$ cat src/rtl/crumb_seq.sv
// crumb_seq: load / run / dump sequencer for a serial chain of crumb cells.
// It shifts a pattern into the chain, pulses the cells through num_gens
// generations, then streams the chain contents out while recirculating them.
module crumb_seq #(
    parameter int CHAIN_LEN  = 64,
    parameter int RUN_CYCLES = 2
) (
    input  logic       clk,
    input  logic       rst_n,
    input  logic       start,
    input  logic       abort,
    input  logic [7:0] num_gens,
    input  logic       load_valid,
    input  logic       load_bit,
    output logic       load_ready,
    output logic       cell_en,
    output logic       cell_run,
    output logic       cell_display,
    output logic       cell_shift_in,
    input  logic       chain_tail,
    output logic       disp_bit,
    output logic       disp_valid,
    input  logic       disp_ready,
    output logic       disp_last,
    output logic       busy,
    output logic       done
);

    localparam int             BW       = $clog2(CHAIN_LEN + 1);
    localparam logic [BW-1:0]  LAST_BIT = BW'(CHAIN_LEN - 1);
    localparam logic [3:0]     LAST_RUN = 4'(RUN_CYCLES - 1);

    typedef enum logic [2:0] {
        S_IDLE,
        S_LOAD,
        S_RUN,
        S_DUMP,
        S_DONE
    } state_t;

    state_t        state_q, state_d;
    logic [BW-1:0] bit_cnt_q, bit_cnt_d;
    logic [3:0]    run_cnt_q, run_cnt_d;
    logic [7:0]    gen_cnt_q, gen_cnt_d;

    // State and counter registers; reset lands in IDLE so every output decodes to 0 at once.
    always_ff @(posedge clk or negedge rst_n) begin
        if (!rst_n) begin
            state_q   <= S_IDLE;
            bit_cnt_q <= '0;
            run_cnt_q <= '0;
            gen_cnt_q <= '0;
        end else begin
            // NOTE: non-blocking assignments so every register samples the pre-edge values.
            state_q   <= state_d;
            bit_cnt_q <= bit_cnt_d;
            run_cnt_q <= run_cnt_d;
            gen_cnt_q <= gen_cnt_d;
        end
    end

    // Next-state, counter updates and combinational output decode.
    always_comb begin
        // NOTE: every value written here gets a default first so no path infers a latch.
        state_d       = state_q;
        bit_cnt_d     = bit_cnt_q;
        run_cnt_d     = run_cnt_q;
        gen_cnt_d     = gen_cnt_q;
        load_ready    = 1'b0;
        cell_en       = 1'b0;
        cell_run      = 1'b0;
        cell_display  = 1'b0;
        cell_shift_in = 1'b0;
        disp_bit      = 1'b0;
        disp_valid    = 1'b0;
        disp_last     = 1'b0;
        busy          = (state_q != S_IDLE);
        done          = 1'b0;

        case (state_q)
            S_IDLE: begin
                if (start) begin
                    state_d   = S_LOAD;
                    bit_cnt_d = '0;
                    gen_cnt_d = num_gens;
                end
            end

            S_LOAD: begin
                load_ready    = 1'b1;
                cell_en       = load_valid;
                cell_shift_in = load_bit;
                if (load_valid) begin
                    bit_cnt_d = bit_cnt_q + BW'(1);
                    if (bit_cnt_q == LAST_BIT) begin
                        run_cnt_d = '0;
                        if (gen_cnt_q == 8'd0) begin
                            // Zero generations: skip straight to the dump.
                            state_d   = S_DUMP;
                            bit_cnt_d = '0;
                        end else begin
                            state_d = S_RUN;
                        end
                    end
                end
            end

            S_RUN: begin
                cell_en  = 1'b1;
                cell_run = 1'b1;
                if (run_cnt_q == LAST_RUN) begin
                    // One generation finished.
                    run_cnt_d = '0;
                    gen_cnt_d = gen_cnt_q - 8'd1;
                    if (gen_cnt_q == 8'd1) begin
                        state_d   = S_DUMP;
                        bit_cnt_d = '0;
                    end
                end else begin
                    run_cnt_d = run_cnt_q + 4'd1;
                end
            end

            S_DUMP: begin
                // Tail bit goes out and back into the head, so the pattern survives the dump.
                disp_valid    = 1'b1;
                disp_bit      = chain_tail;
                cell_shift_in = chain_tail;
                cell_en       = disp_ready;
                disp_last     = (bit_cnt_q == LAST_BIT);
                if (disp_ready) begin
                    bit_cnt_d = bit_cnt_q + BW'(1);
                    if (bit_cnt_q == LAST_BIT) begin
                        state_d = S_DONE;
                    end
                end
            end

            S_DONE: begin
                done    = 1'b1;
                state_d = S_IDLE;
            end

            default: state_d = S_IDLE;
        endcase

        // Abort overrides every transition, including a start seen in IDLE.
        if (abort) begin
            state_d = S_IDLE;
        end
    end

endmodule

$ cat config.mk
export PLATFORM = asap7
export DESIGN_NAME = crumb_seq
export DESIGN_NICKNAME = d
export VERILOG_FILES = /design/src/rtl/crumb_seq.sv
export SDC_FILE = /design/constraint.sdc
export NUM_CORES = 1
export LEC_CHECK = 0
export BUFFER_PORTS_ARGS = -buffer_cell BUFx2_ASAP7_75t_R
export CORE_UTILIZATION = 50
export CORNER = WC
export CTS_BUF_LIST = BUFx4_ASAP7_75t_R
export CTS_CLUSTER_SIZE = 40
export DETAILED_ROUTE_END_ITERATION = 8
export GPL_ROUTABILITY_DRIVEN = 0
export PLACE_DENSITY = 0.73
export RECOVER_POWER = 50
export SLEW_MARGIN = 20
export SYNTH_ARGS = -nofsm -noshare
export SYNTH_HDL_FRONTEND = slang
export SYNTH_SLANG_ARGS = --single-unit
$ cat constraint.sdc
# times in ps, capacitances in fF
create_clock -name clk -period 802 [get_ports clk]
set_input_delay 120.3 -clock clk [delete_from_list [all_inputs] [get_ports clk]]
set_output_delay 120.3 -clock clk [all_outputs]
set_load 2 [all_outputs]
# Word-level counts from Yosys, hierarchy flattened
# Index checks and enable logic that the tools add are counted.
totals:
  output_inout_bits: 10
  ff_bits: 22
  input_bits: 16
classes:
  muxes: 33
  n_eq_ne: 20
  n_addsub: 3
  n_reduce_logical: 10
ops:
  columns: ["operator", "n"]
  rows:
  - ["2-to-1 mux 7 bit", 7]
  - ["case mux 7 bit (4 select lines)", 1]
  - ["2-to-1 mux 3 bit", 8]
  - ["!= test 3 bit, second input constant", 7]
  - ["2-to-1 mux 8 bit", 2]
  - ["case mux 8 bit (2 select lines)", 1]
  - ["2-to-1 mux 4 bit", 3]
  - ["!= test 2 bit, second input constant", 6]
  - ["case mux 3 bit (4 select lines)", 1]
  - ["== test 8 x 1 -> 1 bit, second input constant", 1]
  - ["zero test 8 bit", 1]
  - ["case mux 4 bit (2 select lines)", 1]
  - ["subtractor 8 x 1 -> 8 bit, second input constant", 1]
  - ["adder 7 x 1 -> 7 bit, second input constant", 1]
  - ["== test 7 x 6 -> 1 bit, second input constant", 1]
  - ["2-to-1 mux 1 bit", 7]
  - ["AND reduction 7 bit", 1]
  - ["== test 3 x 2 -> 1 bit, second input constant", 2]
  - ["AND reduction 3 bit", 2]
  - ["AND reduction 6 bit", 1]
  - ["adder 4 x 1 -> 4 bit, second input constant", 1]
  - ["== test 4 x 1 -> 1 bit, second input constant", 1]
  - ["nonzero test 2 bit", 2]
  - ["nonzero test 4 bit", 1]
  - ["other kinds (6)", 6]

# Depth between registers and ports, before layout
# Gate-level depths: netlist of the first run.
depth:
  word_depth: 6
  ltp_mapped: 7

# Worst setup path before layout of the first run
# No wires, ideal clock.
synth_path:
  path_kind: "register to output"
  from: "register state_q[0]"
  to: "output port cell_shift_in"
  path_slack_ps: 352.2
  required_time_ps: 681.7
  path_buffers: 1
  path_stages_with_launch: 6
  t_arrival_ps: 329.5
  path_cell_list: "DFFASRHQNx1 -> BUFx2 -> OR3x1 -> INVx1 -> AND2x2 -> AO21x1"
synth_between:
  elab_chain_cells: 2
  elab_cells_between_ends: 3
  classes_between: "eq/ne (2); mux (1)"
synth_rtl:
  columns: ["item", "line_no", "rtl"]
  rows:
  - ["from (decl)", "41", "state_t state_q, state_d;"]
  - ["from (signal assigned)", "55", "state_q <= state_d;"]
  - ["== test 3 x 2 -> 1 bit or == test 3 x 1 -> 1 bit (tied branches)", "80", "case (state_q)"]
  - ["case mux 1 bit (2 select lines) (*)", "80", null]
  - ["to (decl)", "19", "output logic cell_shift_in,"]
# Every way passes the cells marked *; elsewhere a longest branch is shown, timed or not.

# Final worst setup path of the first run
layout_path:
  from: "register state_q[2]"
  to: "output port cell_run"
layout_between:
  elab_chain_cells: 2
layout_rtl:
  columns: ["item", "line_no", "rtl"]
  rows:
  - ["== test 3 x 2 -> 1 bit", "80", null]
  - ["2-to-1 mux 1 bit", "80", null]
  - ["to (decl)", "17", "output logic cell_run,"]
# Every way passes these cells.

==> metrics.md, run 1 <==
| Metric | Value |
|---|---|
| Critical path class | flip-flop to output pin |
| Peak supply drop | about 0.50 mV |
| WL per Instance | 1.71 um |
| Worst Hold Class | input port to async pin |
| Die Area | between 70 and 80 sq um |
| Clock-pin transition on the worst setup and hold timing paths | approximately 34 ps |
| Register area share after synthesis | between 30% and 40% |
| # IOs | 26 |
| TritonCTS clock tree | built |
| Vias per inst | ~6.7 |
| DR WL M3 | 211 um |
| Cell row count | 24 |
| Ratio of cells with drive above 1 in the final layout | around 24% |
| CP required | between 600 and 700 ps |
| # Max-Cap Violations | 0 |
| Critical path endpoint category | output pin |
| Status | completed |
| Root buffer cell | BUFx4 |
| WL final | approximately 450 um |
| Finished Layout Cells | approximately 260 |
| Clock buffer depth | 2 |
| Synth Cell Area | approximately 23 sq um |
| Most common cell after layout, fill and taps aside | BUFx2 |
| M2 Wirelength | about 180 um |
| Adder-cell area share of the yosys netlist | 0% |
| Clock sinks | 22 |
| Critical path startpoint category | flip-flop |
| GRT Total Usage | about 7.5% |
| Min cycle time layout | roughly 650 ps |
| Critical Path Fanout Max | 15 |
| Starting density of the core | 52.3% |
| Area of the multi-input gates | about 12 sq um |
| Layout area overhead | 16.1% |
| CTS HTree Levels | 1 |
| Max frequency | around 1500 MHz |
| Post-DP HPWL | between 300 and 400 um |
| Period utilisation layout | just over 80% |
| Fraction of registers with async set/reset | between 90% and 100% |
| Ant diodes | 0 |
| Placeable Area | approximately 43 sq um |
| Clock Skew | between 3 and 4 ps |
| # fillers | approximately 240 |
| Final setup vio count | 0 |
| Die Span X | a little under 9 um |
| Die H | 8.71 um |
| DRC viols | 0 |
| Routed Antenna Nets | 0 |
| Reg area | 8.34 sq um |
| Tightest Pin Transition | ~160 ps |
| GRT Residual Overflow | 0 |
| Pwr/cell area | around 1900 nW/um^2 |
| Largest net degree at the start of global routing | 23 |
| Total CTS buffers | 3 |
| Complex-gate fraction of the synthesized area | ~29% |
| Largest family of logic cells by synthesized area | compound AO/OA/AOI/OAI gates |
| Routed wl M4 | about 44 um |
| WP data arrival | between 500 and 600 ps |
| Unrepaired setup endpoints after global routing | no |
| Leak | 249 nW |
| Setup bufs post-CTS | 0 |
| Simple-gate share of the synthesized area | between 20% and 30% |
| Distinct cells, synth | 31 |
| Final nets | about 230 |
| Via count | ~1800 |
| Post-cts resize count | 0 |
| Max-slew headroom | between 40% and 50% |
| Synth Warn # | 1 |
| Avg Synthesized Cell Area | between 0.1 and 0.15 sq um |
| Post-synthesis xor/xnor area fraction | 0% |
| Top_reg_cell synth | DFFASRHQNx1 |
| Placed cells | 260 |
| Highest-count cells in the layout ignoring fill and taps | 24 x BUFx2, 23 x INVx1, 22 x DFFASRHQNx1, 22 x TIEHIx1, 19 x AO21x1 |
| TritonRoute pass-1 iters | 3 |
| Flops & latches, synth | 22 |
| Global-route wire length before repair | approximately 740 um |
| Worst skew pair latency | around 74 ps |
| Iter 0 DRT Violations | between 70 and 80 |
| Max Transition Viols Final | 0 |
| Syn Inst Count | ~180 |
| Hold_buf cts | 0 |
| Vias in the first global route | 1608 |
| Setup TNS | 0 ps |
| Port bufs | 24 |
| Endpoints failing hold | 0 |
synth_stat cells, types with 2 or more instances:
master       instances  area (sq um)
NAND3x1              2         0.321
AO21x1              19          1.66
OA21x2               9         0.919
AND2x2               9         0.787
AND3x1              12          1.05
OAI21x1              6         0.700
OR4x1                3         0.306
AOI21x1              5         0.583
OA211x2              2         0.233
AO22x1               3         0.394
AND4x1               8         0.816
NAND2x1             10         0.875
OR3x1               10         0.875
BUFx2                7         0.510
OAI22x1              8          1.17
DFFASRHQNx1         22          8.34
INVx1               22         0.962
NOR2x1               6         0.525
critical path, stage by stage, from the launching register on:
cell         delay [ps]
DFFASRHQNx1         158
NAND2x1              79
OR2x2                85
INVx1                74
BUFx2                56
kinds of logic after synthesis:
kind of cell / Yosys count
and+or+nand+nor: 63
AOI/OAI and AO/OA: 57
buffers and inverters: 32
DFF: 22
other: 2
power by group:
part           total [mW]  internal [mW]  switching, mW
logic              0.0144        0.00665        0.00759
registers          0.0231         0.0199        0.00322
clock network      0.0126        0.00532        0.00724
total              0.0501         0.0318         0.0180
final cells by class:
cell class | count | share of cell area, %
multi-input cells | 120 | 47.2
flip-flops and latches | 22 | 31.9
repair buffers | 24 | 6.70
well taps | 48 | 5.36
inverters | 23 | 3.85
tie cells | 23 | 3.85
clock buffers | 3 | 1.17
metrics by stage:
step                      worst slack [ps]  power (mW)  util, %  cell area [sq um]  hold WS [ps]
after floorplan                        352      0.0353        -               23.4          79.9
after global placement                 253      0.0376     60.0               25.8          83.4
after detailed placement               240      0.0379     60.0               25.8          83.6
after CTS                              151      0.0504     60.7               26.1          64.1
after global routing                   132      0.0520     60.7               26.1          63.3
final                                  152      0.0501     60.7               26.1          62.7
layer usage:
layer | GRT usage [%] | part of all wire [%] | vias to the layer above
M3 | 14.2 | 47 | 129
M5 | 2.49 | 3.8 | 0
M1 | - | - | 674
M4 | 1.94 | 9.8 | 19
M2 | 17.9 | 39 | 945
M6 | 0 | 0 | 0
M7 | 0 | 0 | -
state kept, by name, indices dropped and copies added, names as in the netlist:
name       count
gen_cnt_q      8
bit_cnt_q      7
run_cnt_q      4
state_q        3
worst paths after layout:
check,startpoint,endpoint,slack (ps),cells past startpoint
worst max-delay path,state_q[2],cell_run,152,4
worst min-delay path,rst_n,bit_cnt_q[0],63,1
worst max register to register,state_q[2],gen_cnt_q[5],271,6
worst min register to register,bit_cnt_q[6],bit_cnt_q[6],83,1
max in group asynchronous,rst_n,gen_cnt_q[0],704,1
min in group clk,num_gens[4],gen_cnt_q[4],72,3
Power figures use the tool's default switching activity.
==> run 2, diff against run 1 <==
--- a/config.mk
+++ b/config.mk
@@ -12,7 +12,7 @@
 export CTS_CLUSTER_SIZE = 40
 export DETAILED_ROUTE_END_ITERATION = 8
 export GPL_ROUTABILITY_DRIVEN = 0
-export PLACE_DENSITY = 0.73
+export PLACE_DENSITY = 0.75
 export RECOVER_POWER = 50
 export SLEW_MARGIN = 20
 export SYNTH_ARGS = -nofsm -noshare
==> constraint.sdc (replaced) <==
# times in ps, capacitances in fF
create_clock -name clk -period 540 [get_ports clk]
set_input_delay 81 -clock clk [delete_from_list [all_inputs] [get_ports clk]]
set_output_delay 81 -clock clk [all_outputs]
set_load 2 [all_outputs]
==> run 2 against run 1 <==
Effect of this change: routed wire length is 1.6% lower; sequential share of layout area decreased by 0.46 points; die area unchanged; sequential cell count is the same; critical endpoint is now cell_shift_in; highest routed layer unchanged.
==> metrics.md, run 2 (synthesis results as in run 1) <==
| Metric | Value |
|---|---|
| Final setup vio count | 0 |
| Die H | 8.71 um |
| Clock share of power | 27.1% |
| Worst skew pair latency | 78 ps |
| Biggest regs | gen_cnt_q x8, bit_cnt_q x7, run_cnt_q x4 |
| Part of the power in registers | between 40% and 50% |
| Tightest Pin Transition | roughly 150 ps |
| Switching share of power | 37.0% |
| Placed cells | between 200 and 300 |
| Slowest Stage Delay on Critical Path | between 100 and 150 ps |
| Die Span X | ~8.7 um |
| Layout area overhead | 17.7% |
| Pwr/cell area | 2890 nW/um^2 |
| Vias per inst | between 6 and 7 |
| Cell row count | 24 |
| Post-DP HPWL | 344 um |
| Reg area | 8.34 sq um |
| Min cycle time layout | 511 ps |
| Reg2reg end | run_cnt_q[1] |
| Via count | approximately 1800 |
| Endpoints failing hold | 0 |
| Number of stages on the worst setup path | 5 |
| Max frequency | approximately 2000 MHz |
| WL per Instance | between 1.5 and 2 um |
| Status | completed |
| Vias in the first global route | 1649 |
| Ratio of cells with drive above 1 in the final layout | 26.4% |
| Switching pwr | around 0.028 mW |
| Starting density of the core | 52.3% |
| Register bank with the most flops | gen_cnt_q |
| Global-route wire length before repair | about 740 um |
| Total CTS buffers | 3 |
| TritonCTS clock tree | built |
| Critical path endpoint category | output pin |
| # Max-Cap Violations | 0 |
| Placeable Area | approximately 43 sq um |
| Post-cts resize count | 0 |
| Internal power | a little under 0.05 mW |
| Top layer in use | M5 |
| RR Startpoint | bit_cnt_q[1] |
| Max reg flops | 8 |
| Clock sinks | 22 |
| Combinational Power Share | between 20% and 30% |
| Critical path startpoint category | flip-flop |
| Internal reg-to-reg setup slack | ~110 ps |
| Worst Hold Class | input port to async pin |
| DR WL M3 | about 220 um |
| Highest-count cells in the layout ignoring fill and taps | 28 x BUFx2, 22 x DFFASRHQNx1, 22 x TIEHIx1 |
| GRT Total Usage | between 7 and 8% |
| Iter 0 DRT Violations | 44 |
| Most common cell after layout, fill and taps aside | BUFx2 |
| WL final | 443 um |
| Clock buffer depth | 2 |
| Placed cell area | ~26 sq um |
| Crit-path cells | INVx1 > OR3x1 > INVx1 > AO21x1 > BUFx2 |
| Hold_buf cts | 0 |
| Clock-pin transition on the worst setup and hold timing paths | ~40 ps |
| Port bufs | 24 |
| Clock Skew | between 5 and 6 ps |
| Max-slew headroom | 51.7% |
| Max Transition Viols Final | 0 |
| Finished Layout Cells | 268 |
| Final nets | between 200 and 250 |
| Cell area after layout | roughly 27 sq um |
| Routed Antenna Nets | 0 |
| Peak supply drop | ~0.86 mV |
| Critical Path Most Common Cell | INVx1 |
| DRC viols | 0 |
| Critical path class | flip-flop to output pin |
| Critical path's top delay family | flip-flops |
| WP data arrival | 430 ps |
| CP required | between 400 and 500 ps |
| Leak | around 260 nW |
| Largest net degree at the start of global routing | 23 |
| Crit path buffers/inverters | 3 |
| Setup bufs post-CTS | 0 |
| Root buffer cell | BUFx4 |
| # IOs | 26 |
| Setup TNS | 0 ps |
| CTS HTree Levels | 1 |
| Routed wl M4 | around 33 um |
| Finished Core Util | approximately three fifths |
| # fillers | 247 |
| Die Area | roughly 76 sq um |
| GRT Residual Overflow | 0 |
| TritonRoute pass-1 iters | 3 |
| Area of the multi-input gates | about 12 sq um |
| R2R depth | 5 |
| Unrepaired setup endpoints after global routing | no |
| Ant diodes | 0 |
| M2 Wirelength | 173 um |
| Critical Path Fanout Max | 8 |
| CP max stage cell | DFFASRHQNx1 |
| Period utilisation layout | between 90% and 100% |
-- run 2: cell count changes in the layout (fill, tap and decap cells not counted) --
cell / delta
BUFx2: +4
INVx1: -2
INVx2: +2
INVx3: +1
OR3x1: +1
OR3x2: -1
-- run 2: final cells by class --
class / instances / share of cell area (%)
Multi-Input combinational cell: 120 / 46.4
Sequential cell: 22 / 31.5
Timing Repair Buffer: 28 / 7.70
Tap cell: 48 / 5.28
Inverter: 23 / 3.91
Tie cell: 23 / 3.80
Clock buffer: 3 / 1.16
Clock inverter: 1 / 0.275
-- run 2: metrics by stage --
step | total power, mW | setup WS [ps] | hold WS [ps]
after global placement | 0.0561 | 117 | 83.0
after global routing | 0.0798 | 13.6 | 22.8
after floorplan | 0.0523 | 129 | 52.8
after detailed placement | 0.0565 | 105 | 85.4
final | 0.0766 | 28.9 | 21.2
after CTS | 0.0771 | 14.5 | 21.8
-- run 2: routing by layer --
metal	vias up	GRT usage, %
M7	-	0
M6	0	0
M4	18	2.11
M2	973	17.2
M5	0	2.38
M1	683	-
M3	78	14.6
-- run 2: power by group through the flow --
stage                     Combinational, mW  Sequential [mW]  Clock (mW)
after global routing                 0.0229           0.0344      0.0225
after floorplan                      0.0187           0.0336           0
after detailed placement             0.0217           0.0348           0
final                                0.0218           0.0341      0.0207
after global placement               0.0214           0.0346           0
after CTS                            0.0218           0.0340      0.0212
-- run 2: worst max-delay path by stage --
| stage | from | to | slack, ps |
|---|---|---|---|
| after floorplan | state_q[0] | cell_shift_in | 129 |
| after global placement | state_q[0] | cell_run | 117 |
| after detailed placement | state_q[0] | gen_cnt_q[6] | 105 |
| after CTS | state_q[0] | cell_run | 14 |
| after global routing | state_q[1] | cell_shift_in | 14 |
| final | state_q[1] | cell_shift_in | 29 |
==> run 3, diff against run 2 <==
--- a/config.mk
+++ b/config.mk
@@ -6,6 +6,7 @@
 export NUM_CORES = 1
 export LEC_CHECK = 0
 export BUFFER_PORTS_ARGS = -buffer_cell BUFx2_ASAP7_75t_R
+export CORE_ASPECT_RATIO = 0.6
 export CORE_UTILIZATION = 50
 export CORNER = WC
 export CTS_BUF_LIST = BUFx4_ASAP7_75t_R
==> run 3 against run 2 <==
Effect of this change: first-iteration DRC count increased by 39%; design area decreased by 0.55%; non-clock buffer count increased by 3; sequential power about the same; sequential share of layout area increased by 0.17 points; routed wire length increased by 6.1%; register-to-register slack got worse by 12 ps; clock power decreased by 3%; worst hold slack got worse by 0.12 ps; critical endpoint is now cell_run.
==> metrics.md, run 3 (synthesis results as in run 1) <==
| Metric | Value |
|---|---|
| Post-DP HPWL | 368 um |
| Die H | 7.20 um |
| Setup bufs post-CTS | 0 |
| Global-route wire length before repair | 771 um |
| Final nets | 240 |
| Clock buffer depth | 2 |
| Status | completed |
| Peak supply drop | 1.36 mV |
| Pwr/cell area | 2900 nW/um^2 |
| Hold_buf cts | 0 |
| WL final | roughly 470 um |
| CP required | 459 ps |
| Worst skew pair latency | approximately 76 ps |
| Ant diodes | 0 |
| DRC viols | 0 |
| Max frequency | 1930 MHz |
| GRT Total Usage | 7.87% |
| WL per Instance | between 1.5 and 2 um |
| Min cycle time layout | 519 ps |
| Worst Hold Class | input port to async pin |
| Final setup vio count | 0 |
| Port bufs | 24 |
| Unrepaired setup endpoints after global routing | no |
| Max Transition Viols Final | 0 |
| Biggest regs | gen_cnt_q x8, bit_cnt_q x7, run_cnt_q x4 |
| Clock Skew | around 4.8 ps |
| Max reg flops | 8 |
| Most common cell after layout, fill and taps aside | BUFx2 |
| Highest-count cells in the layout ignoring fill and taps | 30 x BUFx2, 22 x INVx1, 22 x DFFASRHQNx1, 22 x TIEHIx1, 19 x AO21x1 |
| Placed cell area | about 26 sq um |
| Starting density of the core | 53.9% |
| Clock sinks | 22 |
| Ratio of cells with drive above 1 in the final layout | 26.9% |
| Vias in the first global route | 1710 |
| Cell row count | 18 |
| Overall power | 0.0764 mW |
| GRT Residual Overflow | 0 |
| Via count | around 1900 |
| Critical path startpoint category | flip-flop |
| Leak | 259 nW |
| Crit-path cells | BUFx2 > OR2x2 > INVx1 > BUFx2 |
| Critical path class | flip-flop to output pin |
| Slowest Stage Delay on Critical Path | about 120 ps |
| Die Area | roughly 77 sq um |
| CTS HTree Levels | 1 |
| Iter 0 DRT Violations | between 60 and 70 |
| Vias per inst | approximately 7.2 |
| Tightest Pin Transition | 154 ps |
| Crit path buffers/inverters | 3 |
| CP max stage cell | DFFASRHQNx1 |
| Critical path's top delay family | buffers and inverters |
| Cell area after layout | between 20 and 30 sq um |
| Die Span X | between 10 and 15 um |
| Critical Path Fanout Max | 12 |
| # Max-Cap Violations | 0 |
| TritonCTS clock tree | built |
| WP data arrival | around 440 ps |
| Period utilisation layout | just under 100% |
| TritonRoute pass-1 iters | 3 |
| Clock-pin transition on the worst setup and hold timing paths | between 30 and 40 ps |
| Post-place setup slack | 89.6 ps |
| Register bank with the most flops | gen_cnt_q |
| Max-slew headroom | 52.0% |
| Critical path endpoint category | output pin |
| Layout area overhead | 17.1% |
| Post-cts resize count | 0 |
| Setup WS post-layout | 21.3 ps |
| Placeable Area | 41.7 sq um |
| Finished Core Util | a little over three fifths |
| Root buffer cell | BUFx4 |
| # IOs | 26 |
| Critical Path Most Common Cell | BUFx2 |
| Routed Antenna Nets | 0 |
| Largest net degree at the start of global routing | 23 |
| Setup TNS | 0 ps |
| Total CTS buffers | 3 |
| Endpoints failing hold | 0 |
[run 3: cell count changes in the layout (fill, tap and decap cells not counted), sizes merged]
cell	before	now
BUF	31	34
[run 3: final cells by class]
type | count | area, sq um
Timing Repair Buffer | 31 | 2.27
Clock inverter | 1 | 0.0583
Clock buffer | 3 | 0.306
Sequential cell | 22 | 8.34
Tie cell | 23 | 1.01
Multi-Input combinational cell | 120 | 12.3
Inverter | 23 | 1.02
Tap cell | 36 | 1.05
Fill cell | 223 | 15.4
[run 3: where the power goes]
group / internal (mW) / leakage (nW) / switching, mW
Clock: 0.00827 / 5.66 / 0.0117
Combinational: 0.0104 / 208 / 0.0117
Sequential: 0.0295 / 45.4 / 0.00455
[run 3: through the flow]
step | instances | hold WS, ps
finish | 259 | 21.1
global route | 259 | 23.1
CTS | 256 | 23.0
detailed placement | 252 | 87.9
global placement | 252 | 83.4
floorplan | 197 | 52.8
[run 3: worst paths after layout]
| kind | endpoint | startpoint | slack, ps | cells after the start |
|---|---|---|---|---|
| worst min register to register | bit_cnt_q[6] | bit_cnt_q[6] | 90 | 1 |
| worst max-delay path | cell_run | state_q[1] | 21 | 4 |
| worst min-delay path | bit_cnt_q[4] | rst_n | 21 | 1 |
| worst max register to register | gen_cnt_q[6] | state_q[1] | 96 | 6 |
| min in group clk | gen_cnt_q[4] | num_gens[4] | 32 | 3 |
| max in group asynchronous | gen_cnt_q[3] | rst_n | 481 | 1 |
[run 3: metal layers]
| layer | track usage (%) | wire length (um) | share of wire [%] |
|---|---|---|---|
| M7 | 0 | 0 | 0 |
| M6 | 0 | 0 | 0 |
| M5 | 2.25 | 18 | 3.8 |
| M4 | 2.77 | 64 | 14 |
| M3 | 14.3 | 206 | 44 |
| M2 | 19.3 | 181 | 39 |
